Note: the PDK is modified. The flow below ran on ASAP7 with modified .lib files, in which the cells' delays, pin capacitances and power were randomly rescaled. The results are therefore not those of the original ASAP7. The other PDK files (.lef, .gds, wire RC) are unchanged.

File: src/rtl/mul_unit.sv
// Iterative N-bit unsigned shift-add multiplier (MUL low half / UMULH high half) with regfile write-back.
// Latency N cycles from accept to the one-cycle done pulse; start is ignored while busy, except in DONE where it chains a new op.
module mul_unit #(
    parameter int N = 64
) (
    input  logic         clk,
    input  logic         reset,
    input  logic         i_start,
    input  logic         i_op,
    input  logic [N-1:0] i_a,
    input  logic [N-1:0] i_b,
    input  logic [4:0]   i_rd,
    output logic         o_busy,
    output logic         o_done,
    output logic [N-1:0] o_result,
    output logic [4:0]   o_wa_out,
    output logic         o_we_out
);
    localparam int CW = $clog2(N);

    typedef enum logic [1:0] {S_IDLE, S_RUN, S_DONE} state_t;

    state_t         r_state;
    logic [2*N-1:0] r_p;
    logic [N-1:0]   r_mcand;
    logic           r_op;
    logic [4:0]     r_rd;
    logic [CW-1:0]  r_cnt;
    logic           r_busy;
    logic           r_done;
    logic           r_we;
    logic [N-1:0]   r_result;
    logic [4:0]     r_wa;

    logic [N:0]     w_sum;
    logic [2*N-1:0] w_p_next;
    logic           w_last;
    logic           w_accept;

    // Carry out of the add lands in the top product bit after the shift.
    assign w_sum    = {1'b0, r_p[2*N-1:N]} + {1'b0, (r_p[0] ? r_mcand : {N{1'b0}})};
    assign w_p_next = {w_sum, r_p[N-1:1]};
    assign w_last   = (r_cnt == CW'(N-1));
    // Accepting in DONE keeps the initiation interval at N+1 for back-to-back issue.
    assign w_accept = i_start && ((r_state == S_IDLE) || (r_state == S_DONE));

    always_ff @(posedge clk or posedge reset) begin
        if (reset) begin
            r_state  <= S_IDLE;
            r_p      <= '0;
            r_mcand  <= '0;
            r_op     <= 1'b0;
            r_rd     <= '0;
            r_cnt    <= '0;
            r_busy   <= 1'b0;
            r_done   <= 1'b0;
            r_we     <= 1'b0;
            r_result <= '0;
            r_wa     <= '0;
        end else begin
            r_done <= 1'b0;
            r_we   <= 1'b0;
            if (w_accept) begin
                r_mcand <= i_a;
                r_op    <= i_op;
                r_rd    <= i_rd;
                r_p     <= {{N{1'b0}}, i_b};
                r_cnt   <= '0;
                r_busy  <= 1'b1;
                r_state <= S_RUN;
            end else begin
                case (r_state)
                    S_RUN: begin
                        r_p   <= w_p_next;
                        r_cnt <= r_cnt + 1'b1;
                        if (w_last) begin
                            r_state  <= S_DONE;
                            r_done   <= 1'b1;
                            r_we     <= (r_rd != 5'd31);
                            r_wa     <= r_rd;
                            r_result <= r_op ? w_p_next[2*N-1:N] : w_p_next[N-1:0];
                        end
                    end
                    S_DONE: begin
                        r_state <= S_IDLE;
                        r_busy  <= 1'b0;
                    end
                    default: r_state <= S_IDLE;
                endcase
            end
        end
    end

    assign o_busy   = r_busy;
    assign o_done   = r_done;
    assign o_result = r_result;
    assign o_wa_out = r_wa;
    assign o_we_out = r_we;
endmodule

File: config.mk
export PLATFORM = asap7
export DESIGN_NAME = mul_unit
export DESIGN_NICKNAME = d
export VERILOG_FILES = /design/src/rtl/mul_unit.sv
export SDC_FILE = /design/constraint.sdc
export NUM_CORES = 1
export LEC_CHECK = 0
export ABC_CLOCK_PERIOD_IN_PS = 2160
export BC_NLDM_LIB_FILES = /design/modified/asap7sc7p5t_AO_RVT_FF_nldm_211120.lib /design/modified/asap7sc7p5t_INVBUF_RVT_FF_nldm_220122.lib /design/modified/asap7sc7p5t_OA_RVT_FF_nldm_211120.lib /design/modified/asap7sc7p5t_SIMPLE_RVT_FF_nldm_211120.lib /design/modified/asap7sc7p5t_SEQ_RVT_FF_nldm_220123.lib
export BUFFER_PORTS_ARGS = -buffer_cell BUFx2_ASAP7_75t_R
export CAP_MARGIN = 25
export CORE_MARGIN = 1
export CORE_UTILIZATION = 67
export CORNER = BC
export CTS_BUF_LIST = BUFx8_ASAP7_75t_R
export CTS_CLUSTER_SIZE = 24
export DETAILED_ROUTE_END_ITERATION = 7
export PLACE_DENSITY = 0.95
export SLEW_MARGIN = 20
export SYNTH_ARGS = -nofsm -noshare
export SYNTH_HDL_FRONTEND = slang
export SYNTH_SLANG_ARGS = --single-unit
File: constraint.sdc
# times in ps, capacitances in fF
create_clock -name clk -period 2160 [get_ports clk]
set_input_delay 432 -clock clk [delete_from_list [all_inputs] [get_ports clk]]
set_output_delay 432 -clock clk [all_outputs]
set_load 1 [all_outputs]
File: asap7_excerpts/config.mk
# From asap7/config.mk (excerpt)
# The design's config.mk overrides what is set with ?=.
export DONT_USE_CELLS          = *x1p*_ASAP7* *xp*_ASAP7*
export DONT_USE_CELLS          += SDF* ICG*
export IO_PLACER_H             ?= M4
export IO_PLACER_V             ?= M5
export PLACE_DENSITY ?= 0.60
export MIN_ROUTING_LAYER       ?= M2
export MIN_CLK_ROUTING_LAYER   ?= M4
export MAX_ROUTING_LAYER       ?= M7
File: asap7_excerpts/tech.lef
# From asap7/lef/asap7_tech_1x_201209.lef (excerpt)
LAYER M1
  TYPE ROUTING ;
  DIRECTION VERTICAL ;
  PITCH 0.036 ;
  WIDTH 0.018 ;
END M1
LAYER M2
  TYPE ROUTING ;
  DIRECTION HORIZONTAL ;
  WIDTH 0.018 ;
  PITCH 0.045 0.036 ;
END M2
LAYER M3
  TYPE ROUTING ;
  DIRECTION VERTICAL ;
  PITCH 0.036 ;
  WIDTH 0.018 ;
END M3
LAYER M4
  TYPE ROUTING ;
  DIRECTION HORIZONTAL ;
  PITCH 0.048 ;
  WIDTH 0.024 ;
END M4
LAYER M5
  TYPE ROUTING ;
  DIRECTION VERTICAL ;
  PITCH 0.048 ;
  WIDTH 0.024 ;
END M5
LAYER M6
  TYPE ROUTING ;
  DIRECTION HORIZONTAL ;
  PITCH 0.064 ;
  WIDTH 0.032 ;
END M6
LAYER M7
  TYPE ROUTING ;
  DIRECTION VERTICAL ;
  PITCH 0.064 ;
  WIDTH 0.032 ;
  TYPE ROUTING ;
  DIRECTION VERTICAL ;
END M7
# From asap7/lef/asap7sc7p5t_28_R_1x_220121a.lef (excerpt)
SITE asap7sc7p5t
  CLASS CORE ;
  SIZE 0.054 BY 0.270 ;
END asap7sc7p5t
File: asap7_excerpts/setRC.tcl
# From asap7/setRC.tcl (excerpt)
# Resistance in kohm and capacitance in fF, per um of wire. Final timing uses extracted values instead.
set_layer_rc -layer M2 -resistance 4.62311E-02 -capacitance 1.84542E-01
set_layer_rc -layer M3 -resistance 3.63251E-02 -capacitance 1.53955E-01
set_layer_rc -layer M4 -resistance 2.03083E-02 -capacitance 1.89434E-01
set_layer_rc -layer M5 -resistance 1.93005E-02 -capacitance 1.71593E-01
set_layer_rc -layer M6 -resistance 1.18619E-02 -capacitance 1.76146E-01
set_layer_rc -layer M7 -resistance 1.25311E-02 -capacitance 1.47030E-01
set_wire_rc -signal -resistance 3.23151E-02 -capacitance 1.73323E-01
set_wire_rc -clock -resistance 5.13971E-02 -capacitance 1.44549E-01
File: asap7_excerpts/modified/cells.lib
/* modified .lib: these are not the original PDK's values */
/* An excerpt, not the whole library; the values are the modified ones that the flow read. Cells:
   for some kinds of gate, the type with the most total area after synthesis. Some cells of the
   worst setup path after synthesis are included. Some of that path's arcs have their delay table,
   with only the index points near the path's slews and loads. Where several tables fit an arc's
   edges, the slowest sets its delay; tables that set no delay on this path are left out. The other
   tables are samples, cut to their first index points. Units and nominal conditions, the same in
   each file, are given once. Other cells, attributes and tables are omitted. */
/* /design/modified/asap7sc7p5t_AO_RVT_FF_nldm_211120.lib (modified) */
library (asap7sc7p5t_AO_RVT_FF_nldm_211120) {
  delay_model : table_lookup;
  capacitive_load_unit (1,ff);
  leakage_power_unit : "1pW";
  time_unit : "1ps";
  voltage_unit : "1V";
  nom_voltage : 0.77;
  lu_table_template (delay_template_7x7_x1) {
    variable_1 : input_net_transition;
    variable_2 : total_output_net_capacitance;
  }
  cell (AO21x1_ASAP7_75t_R) {
    area : 0.08748;
    leakage_power () {
      value : 220.621;
    }
    pin (Y) {
      direction : output;
      function : "(A1 * A2) + (B)";
      timing () {
        related_pin : "B";
        timing_sense : positive_unate;
        timing_type : combinational;
        when : "(!A1 * A2)";
        cell_fall (delay_template_7x7_x1) {
          index_1 ("5, 10");
          index_2 ("0.72, 1.44");
          values ( \
            "9.29126, 10.6447", \
            "9.98243, 11.3369" \
          );
        }
      }
    }
    pin (A1) {
      direction : input;
      capacitance : 0.514607;
      rise_capacitance : 0.514607;
      fall_capacitance : 0.507626;
    }
    pin (A2) {
      direction : input;
      capacitance : 0.526364;
      rise_capacitance : 0.526364;
      fall_capacitance : 0.526221;
    }
    pin (B) {
      direction : input;
      capacitance : 0.526604;
      rise_capacitance : 0.520259;
      fall_capacitance : 0.526604;
    }
  }
}
/* /design/modified/asap7sc7p5t_INVBUF_RVT_FF_nldm_220122.lib (modified) */
library (asap7sc7p5t_INVBUF_RVT_FF_nldm_211120) {
  lu_table_template (delay_template_7x7_x1) {
    variable_1 : input_net_transition;
    variable_2 : total_output_net_capacitance;
  }
  cell (BUFx2_ASAP7_75t_R) {
    area : 0.0729;
    leakage_power () {
      value : 180.046;
    }
    pin (Y) {
      direction : output;
      function : "A";
      timing () {
        related_pin : "A";
        timing_sense : positive_unate;
        timing_type : combinational;
        cell_fall (delay_template_7x7_x1) {
          index_1 ("5, 10, 20");
          index_2 ("5.76, 11.52, 23.04");
          values ( \
            "13.2063, 17.9268, 27.0788", \
            "14.3013, 19.0204, 28.1825", \
            "16.4344, 21.1249, 30.2819" \
          );
        }
      }
    }
    pin (A) {
      direction : input;
      capacitance : 0.496256;
      rise_capacitance : 0.496256;
      fall_capacitance : 0.495967;
    }
  }
  cell (INVx1_ASAP7_75t_R) {
    area : 0.04374;
    leakage_power () {
      value : 45.3365;
    }
    pin (Y) {
      direction : output;
      function : "!A";
      timing () {
        related_pin : "A";
        timing_sense : negative_unate;
        timing_type : combinational;
        cell_rise (delay_template_7x7_x1) {
          index_1 ("5, 10, 20");
          index_2 ("0.72, 1.44, 2.88");
          values ( \
            "4.73622, 6.5371, 10.0635", \
            "6.08402, 8.07062, 11.5811", \
            "7.99143, 10.6302, 14.7884" \
          );
        }
      }
    }
    pin (A) {
      direction : input;
      capacitance : 0.60167;
      rise_capacitance : 0.601637;
      fall_capacitance : 0.60167;
    }
  }
}
/* /design/modified/asap7sc7p5t_OA_RVT_FF_nldm_211120.lib (modified) */
library (asap7sc7p5t_OA_RVT_FF_nldm_211120) {
  lu_table_template (delay_template_7x7_x1) {
    variable_1 : input_net_transition;
    variable_2 : total_output_net_capacitance;
  }
  power_lut_template (power_template_7x7_x1) {
    variable_1 : input_transition_time;
    variable_2 : total_output_net_capacitance;
  }
  cell (OA21x2_ASAP7_75t_R) {
    area : 0.10206;
    leakage_power () {
      value : 282.959;
    }
    pin (Y) {
      direction : output;
      function : "(A1 * B) + (A2 * B)";
      internal_power () {
        related_pin : "B";
        when : "(!A1 * A2)";
        rise_power (power_template_7x7_x1) {
          index_1 ("5, 10, 20");
          index_2 ("1.44, 2.88, 5.76");
          values ( \
            "0.276375, 0.289165, 0.303418", \
            "0.268865, 0.280806, 0.295816", \
            "0.262811, 0.271356, 0.27662" \
          );
        }
      }
    }
    pin (A1) {
      direction : input;
      capacitance : 0.704927;
      rise_capacitance : 0.695537;
      fall_capacitance : 0.704927;
    }
    pin (A2) {
      direction : input;
      capacitance : 0.739279;
      rise_capacitance : 0.739279;
      fall_capacitance : 0.7392;
    }
    pin (B) {
      direction : input;
      capacitance : 0.725406;
      rise_capacitance : 0.725406;
      fall_capacitance : 0.717347;
    }
  }
  cell (OAI22x1_ASAP7_75t_R) {
    area : 0.1458;
    pin (Y) {
      direction : output;
      function : "(!A1 * !A2) + (!B1 * !B2)";
      timing () {
        related_pin : "B1";
        timing_sense : negative_unate;
        timing_type : combinational;
        when : "(A1 * A2 * !B2)";
        cell_rise (delay_template_7x7_x1) {
          index_1 ("10, 20, 40, 80");
          index_2 ("0.72, 1.44, 2.88");
          values ( \
            "6.1524, 7.27992, 9.51636", \
            "7.37034, 8.61918, 10.9087", \
            "9.17646, 10.6763, 13.3542", \
            "11.8642, 13.7204, 16.9308" \
          );
        }
      }
    }
    pin (A1) {
      direction : input;
      capacitance : 1.36531;
      rise_capacitance : 1.34667;
      fall_capacitance : 1.36531;
    }
    pin (A2) {
      direction : input;
      capacitance : 1.52212;
      rise_capacitance : 1.52212;
      fall_capacitance : 1.52102;
    }
    pin (B1) {
      direction : input;
      capacitance : 1.259;
      rise_capacitance : 1.25743;
      fall_capacitance : 1.259;
    }
    pin (B2) {
      direction : input;
      capacitance : 1.42416;
      rise_capacitance : 1.42416;
      fall_capacitance : 1.4054;
    }
  }
}
/* /design/modified/asap7sc7p5t_SIMPLE_RVT_FF_nldm_211120.lib (modified) */
library (asap7sc7p5t_SIMPLE_RVT_FF_nldm_250407) {
  lu_table_template (delay_template_7x7) {
    variable_1 : input_net_transition;
    variable_2 : total_output_net_capacitance;
  }
  power_lut_template (power_template_7x7) {
    variable_1 : input_transition_time;
    variable_2 : total_output_net_capacitance;
  }
  cell (AND2x2_ASAP7_75t_R) {
    area : 0.08748;
    pin (Y) {
      direction : output;
      function : "(A * B)";
      timing () {
        related_pin : "B";
        timing_sense : positive_unate;
        timing_type : combinational;
        cell_fall (delay_template_7x7) {
          index_1 ("5, 10");
          index_2 ("1.44, 2.88, 5.76");
          values ( \
            "10.5863, 12.2912, 15.1947", \
            "11.8343, 13.5393, 16.4455" \
          );
        }
      }
    }
    pin (A) {
      direction : input;
      capacitance : 0.639046;
      rise_capacitance : 0.639046;
      fall_capacitance : 0.626287;
    }
    pin (B) {
      direction : input;
      capacitance : 0.652022;
      rise_capacitance : 0.651037;
      fall_capacitance : 0.652022;
    }
  }
  cell (AND3x1_ASAP7_75t_R) {
    area : 0.08748;
    cell_leakage_power : 132.834;
    leakage_power () {
      value : 132.834;
    }
    pin (Y) {
      direction : output;
      function : "(A * B * C)";
    }
    pin (A) {
      direction : input;
      capacitance : 0.738254;
      rise_capacitance : 0.737237;
      fall_capacitance : 0.738254;
    }
    pin (B) {
      direction : input;
      capacitance : 0.692065;
      rise_capacitance : 0.692065;
      fall_capacitance : 0.679442;
    }
    pin (C) {
      direction : input;
      capacitance : 0.729321;
      rise_capacitance : 0.729321;
      fall_capacitance : 0.71583;
    }
  }
  cell (MAJx2_ASAP7_75t_R) {
    area : 0.13122;
    cell_leakage_power : 329.634;
    leakage_power () {
      value : 329.634;
    }
    pin (Y) {
      direction : output;
      function : "(A * B) + (A * C) + (B * C)";
      timing () {
        related_pin : "A";
        timing_sense : positive_unate;
        timing_type : combinational;
        cell_rise (delay_template_7x7) {
          index_1 ("5, 10, 20");
          index_2 ("1.44, 2.88, 5.76");
          values ( \
            "16.9133, 19.53, 24.0064", \
            "18.3832, 20.9959, 25.4614", \
            "21.291, 23.8959, 28.351" \
          );
        }
      }
    }
    pin (A) {
      direction : input;
      capacitance : 0.607282;
      rise_capacitance : 0.607282;
      fall_capacitance : 0.607;
    }
    pin (B) {
      direction : input;
      capacitance : 1.15064;
      rise_capacitance : 1.14048;
      fall_capacitance : 1.15064;
    }
    pin (C) {
      direction : input;
      capacitance : 0.990895;
      rise_capacitance : 0.988549;
      fall_capacitance : 0.990895;
    }
  }
  cell (NAND2x1_ASAP7_75t_R) {
    area : 0.08748;
    cell_leakage_power : 100.041;
    leakage_power () {
      value : 100.041;
    }
    pin (Y) {
      direction : output;
      function : "(!A) + (!B)";
      timing () {
        related_pin : "A";
        timing_sense : negative_unate;
        timing_type : combinational;
        cell_rise (delay_template_7x7) {
          index_1 ("5, 10, 20");
          index_2 ("0.72, 1.44");
          values ( \
            "5.04071, 6.34218", \
            "6.10609, 7.41533", \
            "7.9913, 9.54908" \
          );
        }
      }
    }
    pin (A) {
      direction : input;
      capacitance : 1.20846;
      rise_capacitance : 1.20846;
      fall_capacitance : 1.17075;
    }
    pin (B) {
      direction : input;
      capacitance : 1.21022;
      rise_capacitance : 1.20841;
      fall_capacitance : 1.21022;
    }
  }
  cell (NOR2x1_ASAP7_75t_R) {
    area : 0.08748;
    cell_leakage_power : 66.057;
    leakage_power () {
      value : 66.057;
    }
    pin (Y) {
      direction : output;
      function : "(!A * !B)";
      timing () {
        related_pin : "A";
        timing_sense : negative_unate;
        timing_type : combinational;
        cell_rise (delay_template_7x7) {
          index_1 ("5, 10");
          index_2 ("0.72, 1.44");
          values ( \
            "4.59917, 5.87965", \
            "5.42528, 6.74663" \
          );
        }
      }
    }
    pin (A) {
      direction : input;
      capacitance : 0.871552;
      rise_capacitance : 0.8422;
      fall_capacitance : 0.871552;
    }
    pin (B) {
      direction : input;
      capacitance : 0.883352;
      rise_capacitance : 0.883352;
      fall_capacitance : 0.881784;
    }
  }
  cell (OR2x2_ASAP7_75t_R) {
    area : 0.08748;
    cell_leakage_power : 220.006;
    leakage_power () {
      value : 220.006;
    }
    pin (Y) {
      direction : output;
      function : "(A) + (B)";
      timing () {
        related_pin : "A";
        timing_sense : positive_unate;
        timing_type : combinational;
        cell_rise (delay_template_7x7) {
          index_1 ("5, 10");
          index_2 ("1.44, 2.88");
          values ( \
            "12.4268, 14.4759", \
            "13.7846, 15.8284" \
          );
        }
      }
    }
    pin (A) {
      direction : input;
      capacitance : 0.505225;
      rise_capacitance : 0.49413;
      fall_capacitance : 0.505225;
    }
    pin (B) {
      direction : input;
      capacitance : 0.503397;
      rise_capacitance : 0.503397;
      fall_capacitance : 0.502894;
    }
  }
  cell (TIEHIx1_ASAP7_75t_R) {
    area : 0.04374;
    cell_leakage_power : 2.07563;
    leakage_power () {
      value : 2.07563;
    }
    pin (H) {
      direction : output;
      function : "1";
    }
  }
  cell (XNOR2x2_ASAP7_75t_R) {
    area : 0.16038;
    cell_leakage_power : 203.762;
    leakage_power () {
      value : 203.762;
    }
    pin (Y) {
      direction : output;
      function : "(A * B) + (!A * !B)";
      timing () {
        related_pin : "A";
        timing_sense : non_unate;
        timing_type : combinational;
        cell_rise (delay_template_7x7) {
          index_1 ("5, 10, 20");
          index_2 ("1.44, 2.88, 5.76");
          values ( \
            "21.5647, 23.9228, 28.1564", \
            "22.7663, 25.13, 29.3594", \
            "24.8694, 27.2301, 31.4704" \
          );
        }
      }
      internal_power () {
        related_pin : "B";
        rise_power (power_template_7x7) {
          index_1 ("5, 10");
          index_2 ("1.44, 2.88");
          values ( \
            "1.98595, 2.01729", \
            "1.96698, 1.99645" \
          );
        }
      }
    }
    pin (A) {
      direction : input;
      capacitance : 0.844147;
      rise_capacitance : 0.839147;
      fall_capacitance : 0.844147;
    }
    pin (B) {
      direction : input;
      capacitance : 0.791185;
      rise_capacitance : 0.791185;
      fall_capacitance : 0.716209;
    }
  }
}
/* /design/modified/asap7sc7p5t_SEQ_RVT_FF_nldm_220123.lib (modified) */
library (asap7sc7p5t_SEQ_RVT_FF_nldm_220123) {
  lu_table_template (delay_template_7x7) {
    variable_1 : input_net_transition;
    variable_2 : total_output_net_capacitance;
  }
  power_lut_template (passive_power_template_7x1) {
    variable_1 : input_transition_time;
  }
  cell (DFFASRHQNx1_ASAP7_75t_R) {
    area : 0.37908;
    leakage_power () {
      value : 316.514;
    }
    pin (QN) {
      direction : output;
      function : "IQN";
      timing () {
        related_pin : "CLK";
        timing_sense : non_unate;
        timing_type : rising_edge;
        cell_rise (delay_template_7x7) {
          index_1 ("5, 10, 20");
          index_2 ("0.72, 1.44, 2.88");
          values ( \
            "28.8162, 31.5711, 36.1182", \
            "29.998, 32.7608, 37.3101", \
            "32.1101, 34.8732, 39.4221" \
          );
        }
      }
    }
    pin (CLK) {
      direction : input;
      capacitance : 0.573593;
      rise_capacitance : 0.573593;
      fall_capacitance : 0.573372;
      internal_power () {
        when : "(!D * !RESETN * !SETN * !QN)";
        rise_power (passive_power_template_7x1) {
          index_1 ("5, 10, 20");
          values ( \
            "0.62217, 0.613168, 0.604448" \
          );
        }
      }
    }
    pin (D) {
      direction : input;
      capacitance : 0.710709;
      rise_capacitance : 0.710709;
      fall_capacitance : 0.707383;
    }
    pin (RESETN) {
      direction : input;
      capacitance : 0.915316;
      rise_capacitance : 0.915316;
      fall_capacitance : 0.912345;
    }
    pin (SETN) {
      direction : input;
      capacitance : 1.32748;
      rise_capacitance : 1.32481;
      fall_capacitance : 1.32748;
    }
    ff (IQN,IQNN) {
      clear : "!SETN";
      clocked_on : "CLK";
      next_state : "!D";
      preset : "!RESETN";
    }
  }
}
Results with the modified .lib:
# Cells and area after synthesis, for the excerpt's cell types
synth_cell_usage:
  columns: ["cell_type", "count", "total_area_um2"]
  rows:
  - ["DFFASRHQNx1", 278, 105.384]
  - ["OA21x2", 191, 19.493]
  - ["XNOR2x2", 114, 18.283]
  - ["AO21x1", 193, 16.884]
  - ["BUFx2", 214, 15.601]
  - ["INVx1", 268, 11.722]
  - ["OR2x2", 126, 11.022]
  - ["NAND2x1", 115, 10.060]
  - ["NOR2x1", 107, 9.360]
  - ["OAI22x1", 52, 7.582]
  - ["AND3x1", 79, 6.911]
  - ["MAJx2", 42, 5.511]
  - ["AND2x2", 59, 5.161]
  - ["TIEHIx1", 1, 0.044]
  - ["other types (38)", 689, 89.215]
  - ["all cells", 2528, 332.234]

# Slew, load and delay along the worst setup path after synthesis
# OpenSTA, ideal clock, no wires.
synth_path_start:
  kind: "in2reg"
  port_arrival_ps: 432.0
synth_path_arcs:
  columns: ["cell_type", "pins", "edge_in_out", "input_transition_ps", "load_fF", "cell_delay_ps", "t_out_ps"]
  rows:
  - ["AND2x2", "B->Y", "fall->fall", 0.0, 3.50, 11.7, 443.7]
  - ["AO21x1", "B->Y", "fall->fall", 9.3, 0.50, 9.5, 453.1]
  - ["BUFx2", "A->Y", "fall->fall", 3.8, 9.83, 16.3, 469.4]
  - ["BUFx2", "A->Y", "fall->fall", 18.4, 14.95, 23.5, 492.9]
  - ["OAI22x1", "B1->Y", "fall->rise", 26.9, 0.71, 8.0, 500.9]
synth_capture:
  arrival_ps: 500.9
  required_ps: 2148.3
  slack_ps: 1647.4

Results with the modified .lib:
==> out/metrics.cfg <==
[clocking]
cts_made_buffers=40
cts_root_buf=BUFx8
cts_hold_buffers=0
cts_resized=0
cts.clk_slew.worst_paths_ps=8
post-cts-setup-buffer-count=0
cts.sinks=278
tritoncts=built
clk_latency_ps=45
htree_levels=2
cts_buffer_depth=3

[floorplan]
die_x_microns=24.3
rows=82
initial_utilization_pct=67.6
fp.dieH_microns=24.3
die-area_sq_um=589
fp.coreArea_sq_um=491
ios=209

[placed_design]
hpwl_mm=6.21
portBuffers=208
post-place-cells=2945
gp_congestion=0.668

[flow_run]
drv_cap=0

[critical_path]
worstPathMaxFanout=82
arrival_ps=624
critPathLaunchType=input pin
end_kind=flip-flop
required_ps=2189
crit_type=in -> reg

[logic_synthesis]
yosys.cell_count.top_type=DFFASRHQNx1
synth_area_per_cell_sq_um=0.131
synthFlopType=DFFASRHQNx1
async_flop_share_pct=100
synth_area_sq_um=332
synthCells=2528
synth_cell_types=52
synth_top_area_share_pct=31.7
yosysTopAreaCell=DFFASRHQNx1
synth_commonest_cells=DFFASRHQNx1, INVx1, BUFx2
synth_warnings=1
synthTopCellsByArea=DFFASRHQNx1, OA21x2, XNOR2x2
seq_area_frac_synth_pct=31.7
synth-seq-cells=278

[routing]
dr.pass1.iters=4
detail_route.wl_per_cell_microns=2.78
drt_iter0_markers=886
drc_errors=0
via_count=26400
avgViaCountPerCell=8.75
ant_nets=0
drt-total-wl_mm=8.40

[power]
power_uw=2070
peakVddDrop_v=0.00174
leakage_uw=0.387
power_density_mw_per_mm2=5810

[worst_hold_path]
hold_path_class=reg -> reg

[global_routing]
use_m3_pct=35.9
gr-total-overflow=0
grt_pass1_wl_mm=12.6
grt_pass1_vias=23200
busiest_layer=M3
use_m2_pct=35.5
grt_util_m4_pct=4.89
grt.total_usage_pct=16.7
grt_max_degree=137

[sta]
final_hold_viol_count=0
tns_ps=0
fmax_mhz=1680
worst_pin_slew_ps=275
slew_viol_final=0
slew_headroom_pct=14.0
rsz0062_at_grt=false
setup_viol=0
min_period_ps=595
period_share_pct=27.6
clock_skew_ps=5.01

[final_layout]
final_cells=3016
n_antenna_cell=0
nets=2962
drive_gt1_share_pct=33.6
synthToLayoutAreaGrowth_pct=7.21

[run_status]
status=finished clean

-- area by class of cell --
| type | instances | area, sq um |
|---|---|---|
| Timing Repair Buffer | 227 | 17.7 |
| Multi-Input combinational cell | 1730 | 195 |
| Clock buffer | 41 | 7.17 |
| Tie cell | 278 | 12.2 |
| Tap cell | 164 | 4.78 |
| Sequential cell | 278 | 105 |
| Fill cell | 2077 | 135 |
| Clock inverter | 29 | 1.81 |
| Inverter | 269 | 11.8 |
-- sequential cells by signal, indices dropped and copies added, names as in the netlist --
register  flops
o_done        1
o_wa_out      5
r_cnt         6
o_busy        1
o_we_out      1
r_mcand      64
o_result     64
r_p         128
r_op          1
r_state       2
r_rd          5
-- per-stage QoR --
stage          hold WS (ps)  utilization [%]  setup WS (ps)  area (sq um)
2_1_floorplan          26.8                -           1159           344
3_3_place_gp           27.8             70.4           1545           346
3_5_place_dp           27.8             70.6           1544           347
4_1_cts                27.9             72.4           1589           356
5_1_grt                28.7             72.5           1567           356
6_report               27.8             72.5           1565           356
-- cells in the final DEF (no fill, tap or decap), types with 41 or more instances in the layout --
cell type	instances
OR2x2	126
INVx1	284
DFFASRHQNx1	278
OA211x2	41
AND3x1	79
OAI21x1	51
OR3x1	87
BUFx8	41
OA21x2	191
AO21x1	193
NAND2x1	114
NOR2x1	107
MAJx2	42
OR4x1	55
BUFx2	208
AO32x1	102
XNOR2x2	114
AOI21x1	83
AND2x2	59
TIEHIx1	278
OAI22x1	52
-- cell families (layout without fill, tap and decap cells) --
family | Yosys count | after routing | share of synthesized area [%]
compound gates | 832 | 832 | 29.7
buf+inv | 519 | 566 | 9.50
other cells | 1 | 278 | 0.0132
fa+ha+maj | 43 | 43 | 1.72
xor+xnor | 175 | 175 | 8.58
flops | 278 | 278 | 31.7
simple gates | 680 | 680 | 18.8
-- final timing paths --
| path | slack (ps) | start | endpoint | cells after the start |
|---|---|---|---|---|
| max | 1565 | i_start | r_p[114]$_DFFE_PP0P_ | 4 |
| min | 28 | o_result[5]$_DFFE_PP0P_ | o_result[5]$_DFFE_PP0P_ | 1 |
| max reg2reg | 1769 | r_state[0]$_DFFE_PP0P_ | o_result[61]$_DFFE_PP0P_ | 10 |
| min reg2reg | 28 | o_result[5]$_DFFE_PP0P_ | o_result[5]$_DFFE_PP0P_ | 1 |
| max in group asynchronous | 1624 | reset | o_result[34]$_DFFE_PP0P_ | 4 |
| min in group asynchronous | 402 | reset | r_p[11]$_DFFE_PP0P_ | 2 |
-- worst max-delay path, stage by stage --
cell and delay (ps):
BUFx2 10, NAND2x2 28, AND2x2 67, AO32x1 24
-- per-layer routing --
layer / routed length (microns) / part of all wire [%]
M2: 2250 / 27
M3: 4330 / 52
M4: 1370 / 16
M5: 435 / 5.2
M6: 5 / 0.060
M7: 8 / 0.095
-- report_power, final --
part	total (uW)	internal, uW	leakage, uW	switching, uW
clock network	232	150	0.0142	82.2
registers	623	506	0.0524	117
logic	1220	718	0.321	497
total	2070	1370	0.387	696
No activity file was read; power rests on OpenSTA's default activity.
